**config.mk**
```make
export PLATFORM = ihp-sg13g2
export DESIGN_NAME = fifo_burst_sched
export DESIGN_NICKNAME = d
export VERILOG_FILES = /design/src/rtl/fifo_sched_pkg.sv /design/src/rtl/fifo_sched_timer.sv /design/src/rtl/fifo_burst_sched.sv
export SDC_FILE = /design/constraint.sdc
export NUM_CORES = 1
export LEC_CHECK = 0
export ABC_CLOCK_PERIOD_IN_PS = 1500
export BUFFER_PORTS_ARGS = -buffer_cell sg13g2_buf_2
export CORE_MARGIN = 35
export CORE_UTILIZATION = 57
export CTS_CLUSTER_DIAMETER = 60
export CTS_CLUSTER_SIZE = 8
export DETAILED_ROUTE_END_ITERATION = 16
export PLACE_DENSITY = 0.93
export SLEW_MARGIN = 15
export SYNTH_ARGS = -nofsm -noshare
export SYNTH_HDL_FRONTEND = slang
export SYNTH_SLANG_ARGS = --single-unit
```
**constraint.sdc**
```tcl
create_clock -name clk -period 1.5 [get_ports clk]
set_clock_uncertainty 0.2 [all_clocks]
set_input_delay 0.075 -clock clk [delete_from_list [all_inputs] [get_ports clk]]
set_output_delay 0.075 -clock clk [all_outputs]
set_load 0.1 [all_outputs]
```
**src/rtl/fifo_sched_pkg.sv**
```systemverilog
// rtl/fifo_sched_pkg.sv - shared types, widths and checksum helper for the FIFO burst scheduler
package fifo_sched_pkg;

  localparam int BYTE_W    = 8;
  localparam int PKT_CNT_W = 16;

  typedef enum logic [2:0] {
    ST_IDLE = 3'd0,
    ST_HDR  = 3'd1,
    ST_RD   = 3'd2,
    ST_WAIT = 3'd3,
    ST_DATA = 3'd4,
    ST_CSUM = 3'd5
  } state_t;

  // Two's-complement of the running sum so that header + payload + checksum wraps to zero.
  function automatic logic [BYTE_W-1:0] csum_byte(input logic [BYTE_W-1:0] sum);
    return (~sum) + 8'd1;
  endfunction

endpackage

```
**src/rtl/fifo_sched_timer.sv**
```systemverilog
// rtl/fifo_sched_timer.sv - saturating idle timeout counter for the burst scheduler
module fifo_sched_timer #(
  parameter int TIMEOUT = 1000,
  parameter int TIMER_W = 16
) (
  input  logic clk,
  input  logic rst,
  input  logic clear,
  input  logic count_en,
  output logic expired
);

  localparam logic [TIMER_W-1:0] LIMIT = TIMER_W'(TIMEOUT);
  localparam logic [TIMER_W-1:0] ONE   = TIMER_W'(1);

  logic [TIMER_W-1:0] count;

  always_ff @(posedge clk or posedge rst) begin
    if (rst) begin
      count <= '0;
    end else if (clear) begin
      count <= '0;
    end else if (count_en && (count != LIMIT)) begin
      count <= count + ONE;
    end
  end

  assign expired = (count == LIMIT);

endmodule

```
**src/rtl/fifo_burst_sched.sv**
```systemverilog
// rtl/fifo_burst_sched.sv - FIFO read-side burst scheduler emitting length/payload packets
// Optional trailing checksum byte enabled by defining FIFO_SCHED_CSUM_EN.
module fifo_burst_sched
  import fifo_sched_pkg::*;
#(
  parameter int MAX_BURST = 16,
  parameter int THRESH    = 8,
  parameter int TIMEOUT   = 1000,
  parameter int TIMER_W   = 16
) (
  input  logic                 clk,
  input  logic                 rst,
  input  logic                 enable,
  input  logic [BYTE_W-1:0]    fifo_cnt,
  input  logic [BYTE_W-1:0]    fifo_data,
  output logic                 fifo_rd_en,
  output logic [BYTE_W-1:0]    tx_data,
  output logic                 tx_valid,
  input  logic                 tx_ready,
  output logic                 busy,
  output logic [PKT_CNT_W-1:0] pkt_cnt
);

  localparam logic [BYTE_W-1:0] MAX_B = BYTE_W'(MAX_BURST);
  localparam logic [BYTE_W-1:0] THR   = BYTE_W'(THRESH);

  state_t            state;
  logic [BYTE_W-1:0] remaining;
`ifdef FIFO_SCHED_CSUM_EN
  logic [BYTE_W-1:0] sum;
`endif

  logic              timer_expired;
  logic              timer_clear;
  logic              timer_count;
  logic              start;
  logic [BYTE_W-1:0] start_len;

  assign start_len   = (fifo_cnt > MAX_B) ? MAX_B : fifo_cnt;
  assign start       = (state == ST_IDLE) && enable &&
                       ((fifo_cnt >= THR) || ((fifo_cnt != '0) && timer_expired));
  assign timer_count = (state == ST_IDLE) && (fifo_cnt != '0) && (fifo_cnt < THR);
  assign timer_clear = (state != ST_IDLE) || (fifo_cnt == '0) || start;

  fifo_sched_timer #(
    .TIMEOUT (TIMEOUT),
    .TIMER_W (TIMER_W)
  ) u_timer (
    .clk      (clk),
    .rst      (rst),
    .clear    (timer_clear),
    .count_en (timer_count),
    .expired  (timer_expired)
  );

  // tx_data doubles as the latched length while the header is on the wire.
  always_ff @(posedge clk or posedge rst) begin
    if (rst) begin
      state      <= ST_IDLE;
      remaining  <= '0;
`ifdef FIFO_SCHED_CSUM_EN
      sum        <= '0;
`endif
      fifo_rd_en <= 1'b0;
      tx_data    <= '0;
      tx_valid   <= 1'b0;
      busy       <= 1'b0;
      pkt_cnt    <= '0;
    end else begin
      case (state)
        ST_IDLE: begin
          if (start) begin
            remaining <= start_len;
`ifdef FIFO_SCHED_CSUM_EN
            sum       <= start_len;
`endif
            tx_data   <= start_len;
            tx_valid  <= 1'b1;
            busy      <= 1'b1;
            state     <= ST_HDR;
          end
        end
        ST_HDR: begin
          if (tx_ready) begin
            tx_valid   <= 1'b0;
            fifo_rd_en <= 1'b1;
            state      <= ST_RD;
          end
        end
        ST_RD: begin
          fifo_rd_en <= 1'b0;
          state      <= ST_WAIT;
        end
        ST_WAIT: begin
          tx_data   <= fifo_data;
`ifdef FIFO_SCHED_CSUM_EN
          sum       <= sum + fifo_data;
`endif
          remaining <= remaining - 8'd1;
          tx_valid  <= 1'b1;
          state     <= ST_DATA;
        end
        ST_DATA: begin
          if (tx_ready) begin
            if (remaining != '0) begin
              tx_valid   <= 1'b0;
              fifo_rd_en <= 1'b1;
              state      <= ST_RD;
            end else begin
`ifdef FIFO_SCHED_CSUM_EN
              tx_data <= csum_byte(sum);
              state   <= ST_CSUM;
`else
              tx_valid <= 1'b0;
              tx_data  <= '0;
              busy     <= 1'b0;
              pkt_cnt  <= pkt_cnt + 16'd1;
              state    <= ST_IDLE;
`endif
            end
          end
        end
`ifdef FIFO_SCHED_CSUM_EN
        ST_CSUM: begin
          if (tx_ready) begin
            tx_valid <= 1'b0;
            tx_data  <= '0;
            busy     <= 1'b0;
            pkt_cnt  <= pkt_cnt + 16'd1;
            state    <= ST_IDLE;
          end
        end
`endif
        default: begin
          fifo_rd_en <= 1'b0;
          tx_valid   <= 1'b0;
          busy       <= 1'b0;
          state      <= ST_IDLE;
        end
      endcase
    end
  end

endmodule

```
**ihp-sg13g2_excerpts/config.mk**
```make
# From ihp-sg13g2/config.mk (excerpt)
# The design's config.mk overrides what is set with ?=.
export DONT_USE_CELLS += \
sg13g2_lgcp_1 \
sg13g2_sighold \
sg13g2_slgcp_1 \
sg13g2_dfrbp_2
export IO_PLACER_V ?= Metal2
export IO_PLACER_H ?= Metal3
export MIN_ROUTING_LAYER    ?= Metal2
export MAX_ROUTING_LAYER    ?= Metal5
```
**ihp-sg13g2_excerpts/tech.lef**
```lef
# From ihp-sg13g2/lef/sg13g2_tech.lef (excerpt)
LAYER Metal2
  TYPE ROUTING ;
  DIRECTION VERTICAL ;
  PITCH 0.48 ;
  WIDTH 0.20 ;
END Metal2
LAYER Metal3
  TYPE ROUTING ;
  DIRECTION HORIZONTAL ;
  PITCH 0.42 ;
  WIDTH 0.20 ;
END Metal3
LAYER Metal4
  TYPE ROUTING ;
  DIRECTION VERTICAL ;
  PITCH 0.48 ;
  WIDTH 0.20 ;
END Metal4
LAYER Metal5
  TYPE ROUTING ;
  DIRECTION HORIZONTAL ;
  PITCH 0.42 ;
  WIDTH 0.20 ;
END Metal5
# From ihp-sg13g2/lef/sg13g2_stdcell.lef (excerpt)
SITE CoreSite
  CLASS CORE ;
  SIZE 0.48 BY 3.78 ;
END CoreSite
```
**ihp-sg13g2_excerpts/setRC.tcl**
```tcl
# From ihp-sg13g2/setRC.tcl (excerpt)
# kohm/um and pF/um, for estimates until the routed wires are extracted.
set_layer_rc -layer Metal2 -resistance 2.53519E-03 -capacitance 1.69121E-04
set_layer_rc -layer Metal3 -resistance 1.54329E-03 -capacitance 1.82832E-04
set_layer_rc -layer Metal4 -resistance 6.31424E-04 -capacitance 1.66454E-04
set_layer_rc -layer Metal5 -resistance 6.84051E-04 -capacitance 8.57431E-05
set_wire_rc -signal -resistance 2.07259E-03 -capacitance 1.73072E-04
set_wire_rc -clock -resistance 2.48603E-03 -capacitance 1.44812E-04
```
**ihp-sg13g2_excerpts/cells.lib**
```liberty
/* Parts of the Liberty data used for synthesis and timing (excerpt, values as in the source).
   Cells: for some kinds of gate, the type with the most instances after synthesis. Some cells of
   the worst setup path after layout are included. Delay tables are given for some arcs of that
   path, cut to the rows and columns near its slews and loads. Further tables are examples, with
   their first few index points only. Other cells, attributes and tables are omitted. */
/* ihp-sg13g2/lib/sg13g2_stdcell_typ_1p20V_25C.lib */
library (sg13g2_stdcell_typ_1p20V_25C) {
  delay_model : table_lookup;
  capacitive_load_unit (1,pf);
  leakage_power_unit : "1pW";
  time_unit : "1ns";
  voltage_unit : "1V";
  input_threshold_pct_fall : 50;
  input_threshold_pct_rise : 50;
  nom_temperature : 25;
  nom_voltage : 1.2;
  output_threshold_pct_fall : 50;
  output_threshold_pct_rise : 50;
  slew_lower_threshold_pct_fall : 20;
  slew_lower_threshold_pct_rise : 20;
  slew_upper_threshold_pct_fall : 80;
  slew_upper_threshold_pct_rise : 80;
  operating_conditions (sg13g2_stdcell_typ_1p20V_25C) {
    process : 1;
    temperature : 25;
    voltage : 1.2;
  }
  power_lut_template (POWER_7x7ds1) {
    variable_1 : input_transition_time;
    variable_2 : total_output_net_capacitance;
  }
  lu_table_template (TIMING_DELAY_7x7ds1) {
    variable_1 : input_net_transition;
    variable_2 : total_output_net_capacitance;
  }
  power_lut_template (passive_POWER_7x1ds1) {
    variable_1 : input_transition_time;
  }
  cell (sg13g2_a21oi_1) {
    area : 9.072;
    pin (Y) {
      direction : "output";
      function : "!((A1*A2)+B1)";
      timing () {
        related_pin : "A1";
        timing_sense : negative_unate;
        timing_type : combinational;
        cell_fall (TIMING_DELAY_7x7ds1) {
          index_1 ("0.0186, 0.0966");
          index_2 ("0.001, 0.0234, 0.039");
          values ( \
            "0.0394872, 0.134277, 0.198303", \
            "0.0686326, 0.176287, 0.240891" \
          );
        }
      }
    }
    pin (A1) {
      direction : "input";
      capacitance : 0.00301392;
    }
    pin (A2) {
      direction : "input";
      capacitance : 0.00304949;
    }
    pin (B1) {
      direction : "input";
      capacitance : 0.00287829;
    }
  }
  cell (sg13g2_and4_1) {
    area : 14.5152;
    pin (X) {
      direction : "output";
      function : "(A*B*C*D)";
      timing () {
        related_pin : "D";
        timing_sense : positive_unate;
        timing_type : combinational;
        cell_rise (TIMING_DELAY_7x7ds1) {
          index_1 ("0.174, 0.3294, 0.6408");
          index_2 ("0.001, 0.0234");
          values ( \
            "0.188147, 0.272422", \
            "0.219707, 0.306693", \
            "0.266848, 0.358678" \
          );
        }
      }
    }
    pin (A) {
      direction : "input";
      capacitance : 0.00236977;
    }
    pin (B) {
      direction : "input";
      capacitance : 0.00249579;
    }
    pin (C) {
      direction : "input";
      capacitance : 0.00249119;
    }
    pin (D) {
      direction : "input";
      capacitance : 0.00249915;
    }
  }
  cell (sg13g2_buf_1) {
    area : 7.2576;
    pin (X) {
      direction : "output";
      function : "A";
      timing () {
        related_pin : "A";
        timing_sense : positive_unate;
        timing_type : combinational;
        cell_rise (TIMING_DELAY_7x7ds1) {
          index_1 ("0.0186, 0.0966, 0.174");
          index_2 ("0.0234, 0.039");
          values ( \
            "0.115315, 0.158891", \
            "0.149228, 0.192875", \
            "0.170779, 0.214343" \
          );
        }
      }
    }
    pin (A) {
      direction : "input";
      capacitance : 0.00226339;
    }
  }
  cell (sg13g2_dfrbpq_1) {
    area : 48.9888;
    cell_leakage_power : 510.516;
    pin (Q) {
      direction : "output";
      function : "IQ";
    }
    pin (CLK) {
      direction : "input";
      capacitance : 0.00276968;
      internal_power () {
        rise_power (passive_POWER_7x1ds1) {
          index_1 ("0.0186, 0.0966, 0.174");
          values ( \
            "0.0110468, 0.0106605, 0.0106869" \
          );
        }
      }
    }
    pin (D) {
      direction : "input";
      capacitance : 0.00141962;
    }
    pin (RESET_B) {
      direction : "input";
      capacitance : 0.00508666;
    }
    ff (IQ,IQN) {
      clear : "RESET_B'";
      clocked_on : "CLK";
      next_state : "D";
    }
  }
  cell (sg13g2_nand2_1) {
    area : 7.2576;
    cell_leakage_power : 81.2456;
    pin (Y) {
      direction : "output";
      function : "!(A*B)";
      internal_power () {
        related_pin : "B";
        rise_power (POWER_7x7ds1) {
          index_1 ("0.0186, 0.0966, 0.174");
          index_2 ("0.001, 0.0234, 0.039");
          values ( \
            "0.00191815, 0.00206323, 0.00203896", \
            "0.00176814, 0.00192937, 0.00193448", \
            "0.00188254, 0.00186873, 0.00190522" \
          );
        }
      }
    }
    pin (A) {
      direction : "input";
      capacitance : 0.00288593;
    }
    pin (B) {
      direction : "input";
      capacitance : 0.00297812;
    }
  }
  cell (sg13g2_nor2_1) {
    area : 7.2576;
    cell_leakage_power : 82.9235;
    pin (Y) {
      direction : "output";
      function : "!(A+B)";
    }
    pin (A) {
      direction : "input";
      capacitance : 0.00304068;
    }
    pin (B) {
      direction : "input";
      capacitance : 0.00291906;
    }
  }
  cell (sg13g2_nor4_1) {
    area : 10.8864;
    pin (Y) {
      direction : "output";
      function : "!(A+B+C+D)";
      timing () {
        related_pin : "C";
        timing_sense : negative_unate;
        timing_type : combinational;
        cell_rise (TIMING_DELAY_7x7ds1) {
          index_1 ("0.0966, 0.174, 0.3294");
          index_2 ("0.001, 0.0234, 0.039");
          values ( \
            "0.121566, 0.390387, 0.574334", \
            "0.138547, 0.414868, 0.598958", \
            "0.163263, 0.464243, 0.65016" \
          );
        }
      }
    }
    pin (A) {
      direction : "input";
      capacitance : 0.00298675;
    }
    pin (B) {
      direction : "input";
      capacitance : 0.003003;
    }
    pin (C) {
      direction : "input";
      capacitance : 0.00297233;
    }
    pin (D) {
      direction : "input";
      capacitance : 0.00283259;
    }
  }
  cell (sg13g2_o21ai_1) {
    area : 9.072;
    cell_leakage_power : 126.64;
    pin (Y) {
      direction : "output";
      function : "!((A1+A2)*B1)";
      timing () {
        related_pin : "A1";
        timing_sense : negative_unate;
        timing_type : combinational;
        cell_fall (TIMING_DELAY_7x7ds1) {
          index_1 ("0.0966, 0.174, 0.3294");
          index_2 ("0.001, 0.0234");
          values ( \
            "0.0732122, 0.176555", \
            "0.089886, 0.206298", \
            "0.11147, 0.254549" \
          );
        }
      }
    }
    pin (A1) {
      direction : "input";
      capacitance : 0.00337155;
    }
    pin (A2) {
      direction : "input";
      capacitance : 0.0033406;
    }
    pin (B1) {
      direction : "input";
      capacitance : 0.00320963;
    }
  }
}
```
# Cells and area after synthesis, for the excerpt's cell types
synth_cells_by_type:
  columns: ["cell", "n", "total_area_um2"]
  rows:
  - ["dfrbpq_1", 54, 2645.4]
  - ["nand2_1", 37, 268.5]
  - ["nor2_1", 28, 203.2]
  - ["o21ai_1", 22, 199.6]
  - ["a21oi_1", 16, 145.2]
  - ["nor4_1", 7, 76.2]
  - ["buf_1", 7, 50.8]
  - ["and4_1", 4, 58.1]
  - ["other types (25)", 152, 1687.1]
  - ["all cells", 327, 5334.0]

# Worst setup path after layout, arc by arc
# Extracted parasitics: loads include the wires, and delays are computed at the effective capacitance, not at the whole load.
layout_launch:
  path_type: "register to register"
  launch_clk_at_ns: 0.2345
layout_path_arcs:
  columns: ["cell", "pins", "edges", "wire_delay_in_ns", "in_slew_ns", "fanout", "output_load_pF", "cell_delay_ns"]
  rows:
  - ["dfrbpq_1", "CLK->Q", "rise->fall", 0.0000, 0.0506, 4, 0.0322, 0.2438]
  - ["nor4_1", "C->Y", "fall->rise", 0.0006, 0.1043, 1, 0.0081, 0.2091]
  - ["and4_1", "D->X", "rise->rise", 0.0001, 0.1947, 2, 0.0068, 0.2141]
  - ["a21oi_1", "A1->Y", "rise->fall", 0.0000, 0.0528, 3, 0.0162, 0.1202]
  - ["nor2_2", "B->Y", "fall->rise", 0.0001, 0.1118, 3, 0.0175, 0.1162]
  - ["buf_1", "A->X", "rise->rise", 0.0002, 0.1001, 4, 0.0280, 0.1626]
  - ["o21ai_1", "A1->Y", "rise->fall", 0.0006, 0.1201, 1, 0.0066, 0.1053]
layout_path_end:
  t_arrival_ns: 1.4077
  required_time_ns: 1.4120
  path_slack_ns: 0.0043

==> flow_summary.toml <==
[run_status]
outcome = "complete, no violations"

[global_route]
grt_pass1_wl_um = 19800
grt_util_all_layers = 0.0603
grt_pass1_vias = 2876
grt_max_degree = 9
grt_overflow = 0
antenna_found_initial = 0

[drt]
wl_per_cell_um = 30.0
dr_total_vias = 3054
drtPass1Iterations = 4
drc = 0
wl_metal4_um = 998
routed_via_density = 6.91
route.metal3.wl_um = 5760
drtIter0Drc = 320
final_antenna_net_count = 0
wl_metal2_um = 6480
finalWirelength_um = 13200

[placement]
hpwlAfterDp_um = 9380
placed_area_sq_um = 5970
post-place-ws_ns = -0.0299
gp_congestion = 0.542
dp.cells = 401
portBuffers = 46

[synthesis]
ys_warn_count = 1
synth_ff_type = "dfrbpq_1"
synth_cell_types = 33
ys_ff_latch = 54
syn_area_sq_um = 5330
synth_seq_area_share = 0.496
avgSynthCellArea_sq_um = 16.3
syn_nets = 347
synth_cells = 327

[sta]
setup_slack_ns = 0.00427
period_needed_ns = 1.50
report.final.slew_viol_count = 0
relSlewSlack = 0.891
finalCritPeriodShare = 0.997
finalSetupTns_ns = 0
setup_viol = 0
holdWs_ns = 0.0687
worstMarginPinSlew_ns = 0.274
finalHoldViolations = 0
drv_fanout = 0
fmax_ghz = 0.669

[floorplan]
dieArea_sq_um = 27800
start_util = 0.609
row_count = 24
core-area_sq_um = 8750
nWellTaps = 0
io_pins = 47
die_y_um = 167
die_w_um = 167

[power_and_ir_drop]
pwr-share-clk = 0.127
switching_power_w = 0.00163
powerDensity_nw_per_um2 = 712
p_int_w = 0.00305
pwr-share-seq = 0.530
p_comb_frac = 0.343
switching_share = 0.348
p_leak_nw = 183
ir_drop_mv = 13.1

[layout]
final_common_cell = "buf_2"
final_cell_mix = "buf_2, buf_1, dfrbpq_1"
fin_nets = 457
stdcell_area_sq_um = 6560
drive_above_1_share = 0.213
stdcell_count = 442
area_growth_pct = 23.0
num_antenna_cells = 0

[clocking]
cts_tree = "built"
clk_latency_ns = 0.24
htreeDepth = 3
root_buffer = "buf_4"
clock_sinks = 54
cts_buffer_depth = 2
clkSlewWorstSetupHoldPaths_ns = 0.05
cts_buffers = 9

[critical_path]
crit_arrival_ns = 1.41
startpoint_type = "flop"
reg2reg_slack_ns = 0.004
crit_fanout = 4
r2r-start = "u_timer.count[14]"
worstPathRequired_ns = 1.41
r2r_end = "tx_data[4]"
critPathLaunch = "u_timer.count[14]"
rr_worst_depth = 6
endpoint_kind = "flop"
path_class = "flop to flop"
endpoint = "tx_data[4]"

[min_path]
hold_path.class = "input port to flop"

[flow_run]
cap_violations = 0
-- worst min-delay path by stage --
stage                             from      endpoint  cells after the start
after floorplan               tx_ready      state[1]                      2
after global placement    fifo_data[7]    tx_data[7]                      3
after detailed placement  fifo_data[7]    tx_data[7]                      3
after CTS                  fifo_cnt[4]  remaining[1]                      5
after global routing       fifo_cnt[4]  remaining[1]                      5
final                      fifo_cnt[4]  remaining[1]                      5
-- kinds of logic after synthesis --
family | Yosys count | synth area share
and+or+nand+nor | 158 | 0.272
DFF | 54 | 0.496
AOI/OAI and AO/OA | 57 | 0.110
buffers and inverters | 28 | 0.0381
xor gates and xnor gates | 27 | 0.0735
muxes | 3 | 0.0102
-- final cells by class --
| class | count | area (sq um) |
|---|---|---|
| Timing Repair Buffer | 112 | 1080 |
| Fill cell | 351 | 2190 |
| Sequential cell | 54 | 2670 |
| Clock buffer | 14 | 167 |
| Multi-Input combinational cell | 245 | 2550 |
| Inverter | 15 | 81.6 |
| Clock inverter | 2 | 10.9 |
-- power groups by stage --
stage,clock network (W),logic [W],registers (W)
2_1_floorplan,0,0.000621,0.00295
3_3_place_gp,0,0.00143,0.00248
3_5_place_dp,0,0.00147,0.00250
4_1_cts,0.000594,0.00151,0.00246
5_1_grt,0.000644,0.00170,0.00250
6_report,0.000591,0.00160,0.00248
-- cell usage after synthesis, types with 3 or more instances --
cell type   n  area share
buf_1       7      0.0095
a221oi_1    7       0.019
nor2b_1     5      0.0085
nand2b_1    3      0.0051
nor3_1      9       0.015
a21o_1      3      0.0071
and2_1     11       0.019
a21oi_1    16       0.027
o21ai_1    22       0.037
buf_2       3      0.0051
xor2_1     10       0.027
dfrbpq_1   54        0.50
nand3_1    27       0.046
inv_1      15       0.015
or2_1       4      0.0068
nand4_1     8       0.016
nor2_1     28       0.038
and4_1      4       0.011
a22oi_1     8       0.016
xnor2_1    17       0.046
mux2_1      3       0.010
nor4_1      7       0.014
nand2_1    37       0.050
buf_4       3      0.0082
nor4_2      3       0.012
-- worst max-delay path, stage by stage (launching register included) --
cell and delay, ns:
dfrbpq_1 0.24, nor4_1 0.21, and4_1 0.21, a21oi_1 0.12, nor2_2 0.12, buf_1 0.16
o21ai_1 0.11
-- timing repair --
| action | in CTS | in global routing |
|---|---|---|
| resized for setup | 1 | 10 |
| cloned | 0 | 0 |
| setup buffers | 1 | 9 |
| endpoints found under the setup margin | 12 | 35 |
| hold buffers | 15 | 0 |
| pin swaps | 1 | 7 |
| hold endpoints to repair | 21 | 0 |
-- flip-flops by register name, indices dropped and copies added (netlist names) --
signal and cells:
remaining 8, fifo_rd_en 1, u_timer.count 16, tx_valid 1, state 3, tx_data 8
pkt_cnt 16, busy 1
-- routing by layer --
| metal | global-route usage | share of wire | vias to the layer above |
|---|---|---|---|
| Metal3 | 0.0937 | 0.43 | 179 |
| Metal4 | 0.00233 | 0.075 | 0 |
| Metal5 | 0 | 0 | - |
| Metal1 | - | - | 1419 |
| Metal2 | 0.151 | 0.49 | 1456 |
-- through the flow --
step	utilization	power (W)
finish	0.750	0.00467
global route	0.750	0.00484
CTS	0.735	0.00457
detailed placement	0.682	0.00396
global placement	0.682	0.00391
floorplan	-	0.00357
Note: power is estimated with default switching activity, not from simulation.
